[config.mk]
export PLATFORM = asap7
export DESIGN_NAME = mux_alloc
export DESIGN_NICKNAME = d
export VERILOG_FILES = /design/src/rtl/mux_alloc.sv
export SDC_FILE = /design/constraint.sdc
export NUM_CORES = 1
export LEC_CHECK = 0
export BUFFER_PORTS_ARGS = -buffer_cell BUFx2_ASAP7_75t_R
export CAP_MARGIN = 30
export CORE_UTILIZATION = 39
export CORNER = TC
export CTS_CLUSTER_DIAMETER = 10
export DETAILED_ROUTE_END_ITERATION = 8
export GPL_ROUTABILITY_DRIVEN = 0
export HOLD_SLACK_MARGIN = 12.0
export PLACE_DENSITY = 0.86
export SKIP_LAST_GASP = 1
export SYNTH_ARGS = -nofsm -noshare
export SYNTH_HDL_FRONTEND = slang
export SYNTH_SLANG_ARGS = --single-unit
[constraint.sdc]
# times in ps, capacitances in fF
create_clock -name clk -period 250 [get_ports clk]
set_clock_uncertainty 15 [all_clocks]
set_input_delay 25 -clock clk [delete_from_list [all_inputs] [get_ports clk]]
set_output_delay 25 -clock clk [all_outputs]
set_load 10 [all_outputs]
[src/rtl/mux_alloc.sv]
// Wormhole allocator for a 2:1 router output mux: locks one input port from HEAD to TAIL,
// round-robins between packets, returns per-port grants and keeps saturating flit/packet counts.
//
//  state | meaning
//  ------+------------------------------------------------------------
//  IDLE  | no lock; looking for a HEAD on port 0/1; no grants issued
//  LOCK0 | mux held on port 0 until its TAIL is transferred
//  LOCK1 | mux held on port 1 until its TAIL is transferred
module mux_alloc #(
    parameter int DATAW = 64,
    parameter int TYPEW = 2,
    parameter int SELW  = 5,
    parameter int CNTW  = 16
) (
    input  logic             clk,
    input  logic             rst,
    input  logic [DATAW-1:0] idata_0,
    input  logic             ivalid_0,
    input  logic [DATAW-1:0] idata_1,
    input  logic             ivalid_1,
    input  logic             ordy,
    output logic [SELW-1:0]  sel,
    output logic             grant_0,
    output logic             grant_1,
    output logic [CNTW-1:0]  oflits,
    output logic [CNTW-1:0]  opkts,
    output logic             err
);

    localparam logic [1:0] S_IDLE  = 2'd0;
    localparam logic [1:0] S_LOCK0 = 2'd1;
    localparam logic [1:0] S_LOCK1 = 2'd2;

    localparam logic [TYPEW-1:0] T_NONE = TYPEW'(0);
    localparam logic [TYPEW-1:0] T_HEAD = TYPEW'(1);
    localparam logic [TYPEW-1:0] T_DATA = TYPEW'(2);
    localparam logic [TYPEW-1:0] T_TAIL = TYPEW'(3);

    logic [1:0]      r_state;
    logic            r_rr;
    logic            r_hd_pend;
    logic [SELW-1:0] r_sel;
    logic [CNTW-1:0] r_flits;
    logic [CNTW-1:0] r_pkts;
    logic            r_err;

    logic [TYPEW-1:0] w_type_0;
    logic [TYPEW-1:0] w_type_1;
    logic [TYPEW-1:0] w_gnt_type;
    logic             w_hd_0;
    logic             w_hd_1;
    logic             w_grant_0;
    logic             w_grant_1;
    logic             w_any_grant;
    logic             w_tail;
    logic             w_err_idle;
    logic             w_err_lock;
    logic [1:0]       w_state_nxt;
    logic [SELW-1:0]  w_sel_nxt;

    assign w_type_0 = idata_0[DATAW-1 -: TYPEW];
    assign w_type_1 = idata_1[DATAW-1 -: TYPEW];
    assign w_hd_0   = ivalid_0 & (w_type_0 == T_HEAD);
    assign w_hd_1   = ivalid_1 & (w_type_1 == T_HEAD);

    assign w_grant_0   = (r_state == S_LOCK0) & ivalid_0 & ordy;
    assign w_grant_1   = (r_state == S_LOCK1) & ivalid_1 & ordy;
    assign w_any_grant = w_grant_0 | w_grant_1;
    assign w_gnt_type  = w_grant_0 ? w_type_0 : w_type_1;
    assign w_tail      = w_any_grant & (w_gnt_type == T_TAIL);

    assign w_err_idle = (r_state == S_IDLE) &
                        ((ivalid_0 & ((w_type_0 == T_DATA) | (w_type_0 == T_TAIL))) |
                         (ivalid_1 & ((w_type_1 == T_DATA) | (w_type_1 == T_TAIL))));
    // The HEAD that opened the lock is the one legal HEAD transfer; any later HEAD is a protocol error.
    assign w_err_lock = w_any_grant &
                        ((w_gnt_type == T_NONE) | ((w_gnt_type == T_HEAD) & ~r_hd_pend));

    always_comb begin
        w_state_nxt = r_state;
        case (r_state)
            S_IDLE: begin
                if (w_hd_0 & w_hd_1)
                    w_state_nxt = r_rr ? S_LOCK1 : S_LOCK0;
                else if (w_hd_0)
                    w_state_nxt = S_LOCK0;
                else if (w_hd_1)
                    w_state_nxt = S_LOCK1;
            end
            S_LOCK0, S_LOCK1: begin
                if (w_tail)
                    w_state_nxt = S_IDLE;
            end
            default: w_state_nxt = S_IDLE;
        endcase
    end

    always_comb begin
        w_sel_nxt    = '0;
        w_sel_nxt[0] = (w_state_nxt == S_LOCK0);
        w_sel_nxt[1] = (w_state_nxt == S_LOCK1);
    end

    always_ff @(posedge clk) begin
        if (rst) begin
            r_state   <= S_IDLE;
            r_sel     <= '0;
            r_rr      <= 1'b0;
            r_hd_pend <= 1'b1;
            r_flits   <= '0;
            r_pkts    <= '0;
            r_err     <= 1'b0;
        end else begin
            r_state <= w_state_nxt;
            r_sel   <= w_sel_nxt;
            if (w_tail)
                r_rr <= w_grant_0;
            if (r_state == S_IDLE)
                r_hd_pend <= 1'b1;
            else if (w_any_grant)
                r_hd_pend <= 1'b0;
            if (w_any_grant && (r_flits != '1))
                r_flits <= r_flits + 1'b1;
            if (w_tail && (r_pkts != '1))
                r_pkts <= r_pkts + 1'b1;
            if (w_err_idle | w_err_lock)
                r_err <= 1'b1;
        end
    end

    assign sel     = r_sel;
    assign grant_0 = w_grant_0;
    assign grant_1 = w_grant_1;
    assign oflits  = r_flits;
    assign opkts   = r_pkts;
    assign err     = r_err;

endmodule

[asap7_excerpts/config.mk]
# From asap7/config.mk (excerpt)
# A value set with ?= is a default, which the design's own settings replace.
export DONT_USE_CELLS          = *x1p*_ASAP7* *xp*_ASAP7*
export DONT_USE_CELLS          += SDF* ICG*
export MIN_ROUTING_LAYER       ?= M2
export MIN_CLK_ROUTING_LAYER   ?= M4
export MAX_ROUTING_LAYER       ?= M7
[asap7_excerpts/tech.lef]
# From asap7/lef/asap7_tech_1x_201209.lef (excerpt)
LAYER M1
  TYPE ROUTING ;
  DIRECTION VERTICAL ;
  PITCH 0.036 ;
  WIDTH 0.018 ;
END M1
LAYER M2
  TYPE ROUTING ;
  DIRECTION HORIZONTAL ;
  WIDTH 0.018 ;
  PITCH 0.045 0.036 ;
END M2
LAYER M3
  TYPE ROUTING ;
  DIRECTION VERTICAL ;
  PITCH 0.036 ;
  WIDTH 0.018 ;
END M3
LAYER M4
  TYPE ROUTING ;
  DIRECTION HORIZONTAL ;
  PITCH 0.048 ;
  WIDTH 0.024 ;
END M4
LAYER M5
  TYPE ROUTING ;
  DIRECTION VERTICAL ;
  PITCH 0.048 ;
  WIDTH 0.024 ;
END M5
LAYER M6
  TYPE ROUTING ;
  DIRECTION HORIZONTAL ;
  PITCH 0.064 ;
  WIDTH 0.032 ;
END M6
LAYER M7
  TYPE ROUTING ;
  DIRECTION VERTICAL ;
  PITCH 0.064 ;
  WIDTH 0.032 ;
  TYPE ROUTING ;
  DIRECTION VERTICAL ;
END M7
# From asap7/lef/asap7sc7p5t_28_R_1x_220121a.lef (excerpt)
SITE asap7sc7p5t
  CLASS CORE ;
  SIZE 0.054 BY 0.270 ;
END asap7sc7p5t
[asap7_excerpts/setRC.tcl]
# From asap7/setRC.tcl (excerpt)
# Resistance in kohm and capacitance in fF, per um of wire. Final timing uses extracted values instead.
set_layer_rc -layer M2 -resistance 4.62311E-02 -capacitance 1.84542E-01
set_layer_rc -layer M3 -resistance 3.63251E-02 -capacitance 1.53955E-01
set_layer_rc -layer M4 -resistance 2.03083E-02 -capacitance 1.89434E-01
set_layer_rc -layer M5 -resistance 1.93005E-02 -capacitance 1.71593E-01
set_layer_rc -layer M6 -resistance 1.18619E-02 -capacitance 1.76146E-01
set_layer_rc -layer M7 -resistance 1.25311E-02 -capacitance 1.47030E-01
set_wire_rc -signal -resistance 3.23151E-02 -capacitance 1.73323E-01
set_wire_rc -clock -resistance 5.13971E-02 -capacitance 1.44549E-01
[asap7_excerpts/cells.lib]
/* Parts of the Liberty data used for synthesis and timing (excerpt, values as in the source).
   Cells: for some kinds of gate, the type with the most instances after synthesis. It also covers
   part of the worst setup path after synthesis. Delay tables are given for some arcs of that path,
   cut to the rows and columns near its slews and loads. Further tables are examples, with their
   first few index points only. Units and nominal conditions, the same in each file, are given once.
   Other cells, attributes and tables are omitted. */
/* asap7/lib/NLDM/asap7sc7p5t_AO_RVT_TT_nldm_211120.lib.gz */
library (asap7sc7p5t_AO_RVT_TT_nldm_211120) {
  delay_model : table_lookup;
  capacitive_load_unit (1,ff);
  leakage_power_unit : "1pW";
  time_unit : "1ps";
  voltage_unit : "1V";
  input_threshold_pct_fall : 50;
  input_threshold_pct_rise : 50;
  nom_temperature : 25;
  nom_voltage : 0.7;
  output_threshold_pct_fall : 50;
  output_threshold_pct_rise : 50;
  slew_lower_threshold_pct_fall : 10;
  slew_lower_threshold_pct_rise : 10;
  slew_upper_threshold_pct_fall : 90;
  slew_upper_threshold_pct_rise : 90;
  operating_conditions (PVT_0P7V_25C) {
    process : 1;
    temperature : 25;
    voltage : 0.7;
  }
  cell (AO21x1_ASAP7_75t_R) {
    area : 0.08748;
    leakage_power () {
      value : 121.333;
    }
    pin (Y) {
      direction : output;
      function : "(A1 * A2) + (B)";
    }
    pin (A1) {
      direction : input;
      capacitance : 0.556025;
    }
    pin (A2) {
      direction : input;
      capacitance : 0.57002;
    }
    pin (B) {
      direction : input;
      capacitance : 0.570737;
    }
  }
}
/* asap7/lib/NLDM/asap7sc7p5t_INVBUF_RVT_TT_nldm_220122.lib.gz */
library (asap7sc7p5t_INVBUF_RVT_TT_nldm_211120) {
  lu_table_template (delay_template_7x7_x1) {
    variable_1 : input_net_transition;
    variable_2 : total_output_net_capacitance;
  }
  cell (BUFx6f_ASAP7_75t_R) {
    area : 0.1458;
    pin (Y) {
      direction : output;
      function : "A";
      timing () {
        related_pin : "A";
        timing_sense : positive_unate;
        timing_type : combinational;
        cell_fall (delay_template_7x7_x1) {
          index_1 ("5, 10, 20");
          index_2 ("5.76, 11.52, 23.04");
          values ( \
            "18.1043, 21.8641, 28.5753", \
            "19.9362, 23.7036, 30.4251", \
            "23.4789, 27.2467, 33.9522" \
          );
        }
      }
    }
    pin (A) {
      direction : input;
      capacitance : 1.20287;
    }
  }
  cell (INVx1_ASAP7_75t_R) {
    area : 0.04374;
    leakage_power () {
      value : 51.1588;
    }
    pin (Y) {
      direction : output;
      function : "!A";
    }
    pin (A) {
      direction : input;
      capacitance : 0.619928;
    }
  }
  cell (INVx4_ASAP7_75t_R) {
    area : 0.08748;
    pin (Y) {
      direction : output;
      function : "!A";
      timing () {
        related_pin : "A";
        timing_sense : negative_unate;
        timing_type : combinational;
        cell_fall (delay_template_7x7_x1) {
          index_1 ("40, 80, 160");
          index_2 ("11.52, 23.04");
          values ( \
            "24.3913, 34.9901", \
            "32.7445, 46.9008", \
            "43.6063, 62.9161" \
          );
        }
      }
    }
    pin (A) {
      direction : input;
      capacitance : 2.33645;
    }
  }
}
/* asap7/lib/NLDM/asap7sc7p5t_OA_RVT_TT_nldm_211120.lib.gz */
library (asap7sc7p5t_OA_RVT_TT_nldm_211120) {
  lu_table_template (delay_template_7x7_x1) {
    variable_1 : input_net_transition;
    variable_2 : total_output_net_capacitance;
  }
  cell (OA21x2_ASAP7_75t_R) {
    area : 0.10206;
    pin (Y) {
      direction : output;
      function : "(A1 * B) + (A2 * B)";
      timing () {
        related_pin : "A2";
        timing_sense : positive_unate;
        timing_type : combinational;
        cell_rise (delay_template_7x7_x1) {
          index_1 ("10, 20, 40, 80");
          index_2 ("1.44, 2.88");
          values ( \
            "21.9589, 25.6327", \
            "25.0815, 28.7889", \
            "30.4579, 34.2161", \
            "37.5219, 41.3087" \
          );
        }
      }
    }
    pin (A1) {
      direction : input;
      capacitance : 0.554684;
    }
    pin (A2) {
      direction : input;
      capacitance : 0.584891;
    }
    pin (B) {
      direction : input;
      capacitance : 0.572654;
    }
  }
}
/* asap7/lib/NLDM/asap7sc7p5t_SEQ_RVT_TT_nldm_220123.lib */
library (asap7sc7p5t_SEQ_RVT_TT_nldm_220123) {
  lu_table_template (delay_template_7x7) {
    variable_1 : input_net_transition;
    variable_2 : total_output_net_capacitance;
  }
  power_lut_template (passive_power_template_7x1) {
    variable_1 : input_transition_time;
  }
  cell (DFFHQNx1_ASAP7_75t_R) {
    area : 0.2916;
    leakage_power () {
      value : 229.737;
    }
    pin (QN) {
      direction : output;
      function : "IQN";
      timing () {
        related_pin : "CLK";
        timing_sense : non_unate;
        timing_type : rising_edge;
        cell_rise (delay_template_7x7) {
          index_1 ("5, 10");
          index_2 ("2.88, 5.76, 11.52");
          values ( \
            "59.6949, 73.0025, 96.6372", \
            "61.4278, 74.7336, 98.3684" \
          );
        }
      }
    }
    pin (CLK) {
      direction : input;
      capacitance : 0.474736;
      internal_power () {
        when : "(!D * !QN)";
        fall_power (passive_power_template_7x1) {
          index_1 ("5, 10");
          values ( \
            "0.573837, 0.570405" \
          );
        }
      }
    }
    pin (D) {
      direction : input;
      capacitance : 0.558822;
    }
    ff (IQN,IQNN) {
      clocked_on : "CLK";
      next_state : "!D";
    }
  }
}
/* asap7/lib/NLDM/asap7sc7p5t_SIMPLE_RVT_TT_nldm_211120.lib.gz */
library (asap7sc7p5t_SIMPLE_RVT_TT_nldm_211120) {
  lu_table_template (delay_template_7x7_x1) {
    variable_1 : input_net_transition;
    variable_2 : total_output_net_capacitance;
  }
  cell (AND3x1_ASAP7_75t_R) {
    area : 0.08748;
    leakage_power () {
      value : 100.76;
    }
    pin (Y) {
      direction : output;
      function : "(A * B * C)";
    }
    pin (A) {
      direction : input;
      capacitance : 0.589755;
    }
    pin (B) {
      direction : input;
      capacitance : 0.553015;
    }
    pin (C) {
      direction : input;
      capacitance : 0.55229;
    }
  }
  cell (OR4x1_ASAP7_75t_R) {
    area : 0.10206;
    pin (Y) {
      direction : output;
      function : "(A) + (B) + (C) + (D)";
      timing () {
        related_pin : "B";
        timing_sense : positive_unate;
        timing_type : combinational;
        cell_fall (delay_template_7x7_x1) {
          index_1 ("20, 40, 80");
          index_2 ("0.72, 1.44");
          values ( \
            "37.5363, 41.6042", \
            "42.1769, 46.2311", \
            "49.3899, 53.6617" \
          );
        }
      }
    }
    pin (A) {
      direction : input;
      capacitance : 0.596175;
    }
    pin (B) {
      direction : input;
      capacitance : 0.551855;
    }
    pin (C) {
      direction : input;
      capacitance : 0.547777;
    }
    pin (D) {
      direction : input;
      capacitance : 0.567232;
    }
  }
}
# == Cells and area after synthesis, for the excerpt's cell types ==
# synth_cell_usage
cell_type,count,area_um2
INVx1,44,1.925
DFFHQNx1,37,10.789
AND3x1,17,1.487
AO21x1,17,1.487
OR4x1,14,1.429
OA21x2,9,0.919
BUFx6f,4,0.583
INVx4,2,0.175
types not in the excerpt (25),111,12.495
total,255,31.289

# == Cell delays on the worst setup path before layout ==
# OpenSTA, ideal clock, no wires.
# synth_launch
kind,reg2reg
launch_clk_at_ps,0.0
# synth_arcs
cell_type,arc,edges,in_slew_ps,load_cap_fF,arc_delay_ps,t_out_ps
DFFHQNx1,CLK -> QN,rise -> rise,0.0,4.91,67.4,67.4
INVx4,A -> Y,rise -> fall,53.8,12.69,28.5,95.8
OR4x1,B -> Y,fall -> fall,32.9,1.20,43.2,139.1
BUFx6f,A -> Y,fall -> fall,17.7,7.30,23.7,162.7
INVx2,A -> Y,fall -> rise,13.1,12.57,31.6,194.3
OA21x2,A2 -> Y,rise -> rise,56.6,2.63,36.5,230.8
AND5x1,C -> Y,rise -> rise,18.3,0.58,40.6,271.5
OA21x2,A2 -> Y,rise -> rise,17.1,0.56,21.9,293.4
# synth_path_end
arrival_ps,293.4
required_ps,217.1
slack_ps,-76.3

==> qor.json <==
{
  "detailed_routing": {
    "drt-pass1-iter-count": 3,
    "drt.antenna.violating_nets": 0,
    "remaining_drc_errors": 0,
    "routed_vias": 2892,
    "detailroute.wirelength.m4_um": 94,
    "wirelength_m2_um": 290,
    "highest_layer": "M5",
    "detail_route.wirelength_um": 780,
    "wl_per_cell_um": 1.74,
    "m3_wire_length_um": 381,
    "dr.first_iter.drc_count": 50,
    "post_drt_via_cell_ratio": 6.44
  },
  "clock_network": {
    "tritoncts": "built",
    "ctsRootBufferMaster": "BUFx2_ASAP7_75t_R",
    "tritoncts.num_buffers": 5,
    "clock_latency_ps": 54,
    "clock_path_buffers": 2,
    "cts.clk_slew.worst_paths_ps": 36,
    "cts.sinks": 37,
    "cts.htree.levels": 2
  },
  "sta": {
    "final_count_of_negative_setup_slack_endpoints": 38,
    "fmax_achieved_mhz": 3410,
    "slew_at_the_pin_with_the_worst_max_slew_slack_ps": 102,
    "max-slew-margin-rel_pct": 68.2,
    "finalMaxSlewViolations": 0,
    "min_period_ps": 293,
    "fin_setup_tns_ps": -1112,
    "rsz_0062_raised_after_global_routing": "true",
    "hold-worst-slack_ps": 16.6,
    "final_critical_path_setup_slack_ps": -43.4,
    "timing.final.crit_share_pct": 117,
    "hold_violations": 0
  },
  "synthesis": {
    "synth.yosys.seq_area_share_pct": 34.5,
    "synth-async-reset-ratio_pct": 0,
    "synthesis.instances": 255,
    "avgSynthCellArea_um2": 0.123,
    "post_synthesis_adder_cell_area_fraction_pct": 0,
    "synth-warning-count": 1,
    "synth-simple-area-share_pct": 28.9,
    "synthDistinctLibCells": 33,
    "post_synth_instance_area_um2": 31.3,
    "postSynthRegisterBits": 37,
    "main_combinational_cell_family_by_area_after_synthesis": "simple AND/OR/NAND/NOR gates",
    "post_synth_xor_area_fraction_pct": 1.63,
    "synth-main-ff-cell": "DFFHQNx1_ASAP7_75t_R",
    "synth_compound_area_share_pct": 23.8
  },
  "global_routing": {
    "wire_length_of_the_first_global_routing_pass_um": 1250,
    "number_of_global_route_vias_before_repair": 2676,
    "grt_usage_pct": 7.76,
    "globalRoute.totalOverflow": 0,
    "grt_max_degree": 18
  },
  "floorplanning": {
    "die-width_um": 11.0,
    "floorplan.io_pins": 173,
    "die_height_um": 11.0,
    "die_area_um2": 120,
    "floorplan.initialDensity_pct": 40.6,
    "coreArea_um2": 77.0,
    "rows": 32
  },
  "critical_path": {
    "r2r_slack_ps": -42,
    "criticalPathCategory": "register to primary output",
    "endpoint_kind": "primary output",
    "worst-endpoint-required_ps": 210,
    "crit_fanout": 5,
    "arrival_ps": 253,
    "setup.worst_path.start_class": "register"
  },
  "cells_and_area": {
    "fin_cells": 449,
    "layout-area-overhead-vs-synth_pct": 43.7,
    "drive_above_1_share_pct": 48.1,
    "mostFrequentLayoutCells": "73 x BUFx3_ASAP7_75t_R, 53 x BUFx2_ASAP7_75t_R, 44 x INVx1_ASAP7_75t_R, 37 x DFFHQNx1_ASAP7_75t_R",
    "nets_final": 518,
    "final_common_cell": "BUFx3_ASAP7_75t_R",
    "insertedDiodeCount": 0
  },
  "hold_path": {
    "hold_path_class": "primary input to register"
  },
  "placed_design": {
    "place_hpwl_um": 562,
    "place.port_buffers": 45,
    "placed_cells_incl_taps": 412
  },
  "power_and_ir_drop": {
    "powerDensity_nw_per_um2": 6820,
    "ir_worst_vdd_mv": 2.10,
    "power.leakage_nw": 52.8
  },
  "job": {
    "maxCapViolations": 0
  },
  "status": {
    "violations": "setup timing",
    "run_status": "finished with violations"
  }
}
==> through the flow <==
step	total power, mW	instance area, µm²	utilization [%]	setup WS (ps)
after floorplan	0.210	31.5	-	-59.2
final	0.306	45.0	58.4	-43.4
after global routing	0.312	45.0	58.4	-51.4
after global placement	0.219	40.7	52.8	-30.9
after detailed placement	0.219	40.7	52.8	-36.8
after CTS	0.303	43.4	56.4	-45.2
==> flip-flops by register name (all words and copies together), names as in the netlist <==
name,cells
oflits,16
r_state,2
r_rr,1
r_hd_pend,1
err,1
opkts,16
==> per-layer routing <==
| layer | up-vias | GRT usage [%] |
|---|---|---|
| M7 | - | 0 |
| M6 | 0 | 0 |
| M5 | 0 | 1.55 |
| M4 | 22 | 2.56 |
| M3 | 211 | 15.4 |
| M2 | 1508 | 18.1 |
| M1 | 1151 | - |
==> Yosys cell counts (6+ instances only) <==
master / number / area [µm²]
AND4x1_ASAP7_75t_R: 7 / 0.714
OR5x1_ASAP7_75t_R: 10 / 1.17
OA21x2_ASAP7_75t_R: 9 / 0.919
AO21x1_ASAP7_75t_R: 17 / 1.49
AND3x1_ASAP7_75t_R: 17 / 1.49
NAND2x1_ASAP7_75t_R: 6 / 0.525
AOI21x1_ASAP7_75t_R: 6 / 0.700
INVx1_ASAP7_75t_R: 44 / 1.92
DFFHQNx1_ASAP7_75t_R: 37 / 10.8
OR4x1_ASAP7_75t_R: 14 / 1.43
NOR2x1_ASAP7_75t_R: 8 / 0.700
OR3x1_ASAP7_75t_R: 11 / 0.962
AND2x2_ASAP7_75t_R: 9 / 0.787
OA211x2_ASAP7_75t_R: 7 / 0.816
BUFx2_ASAP7_75t_R: 9 / 0.656
==> final timing paths <==
check        startpoint         end  depth (start not counted)
max          r_state[1]     grant_0                          7
min                 rst   opkts[15]                          4
max reg2reg  r_state[1]  oflits[10]                          9
min reg2reg  oflits[15]  oflits[15]                          2
==> area by class of cell <==
cell class | count | area, µm²
flip-flops and latches | 37 | 10.8
well taps | 64 | 1.87
repair buffers | 134 | 12.1
clock buffers | 7 | 0.554
tie cells | 3 | 0.131
multi-input cells | 156 | 17.2
fillers | 392 | 32.0
inverters | 48 | 2.30
==> repair_timing <==
item,in CTS,in global routing
setup endpoints to repair,37,39
setup buffers,12,12
hold buffers,5,0
pin swaps,34,30
gates cloned,2,0
endpoints found under the hold margin,12,0
gates resized for setup,15,16
==> logic make-up (layout without fill, tap and decap cells) <==
group | Yosys count | after routing
other | 1 | 3
and+or+nand+nor | 93 | 93
buffers and inverters | 61 | 189
xor gates and xnor gates | 3 | 3
DFF | 37 | 37
AOI/OAI and AO/OA | 60 | 60
==> critical path, stage by stage (launching register included) <==
cell                  delay [ps]
DFFHQNx1_ASAP7_75t_R          61
BUFx3_ASAP7_75t_R             23
INVx4_ASAP7_75t_R              7
OR3x1_ASAP7_75t_R             36
BUFx6f_ASAP7_75t_R            25
INVx5_ASAP7_75t_R              9
BUFx6f_ASAP7_75t_R            17
BUFx12f_ASAP7_75t_R           18
==> where the power goes <==
part,total [mW],switching (mW),leakage [nW],internal [mW]
logic,0.0417,0.0238,44.2,0.0178
clock network,0.0883,0.0567,0.546,0.0316
registers,0.176,0.00100,8.10,0.175
Note: power is estimated with default switching activity, not from simulation.
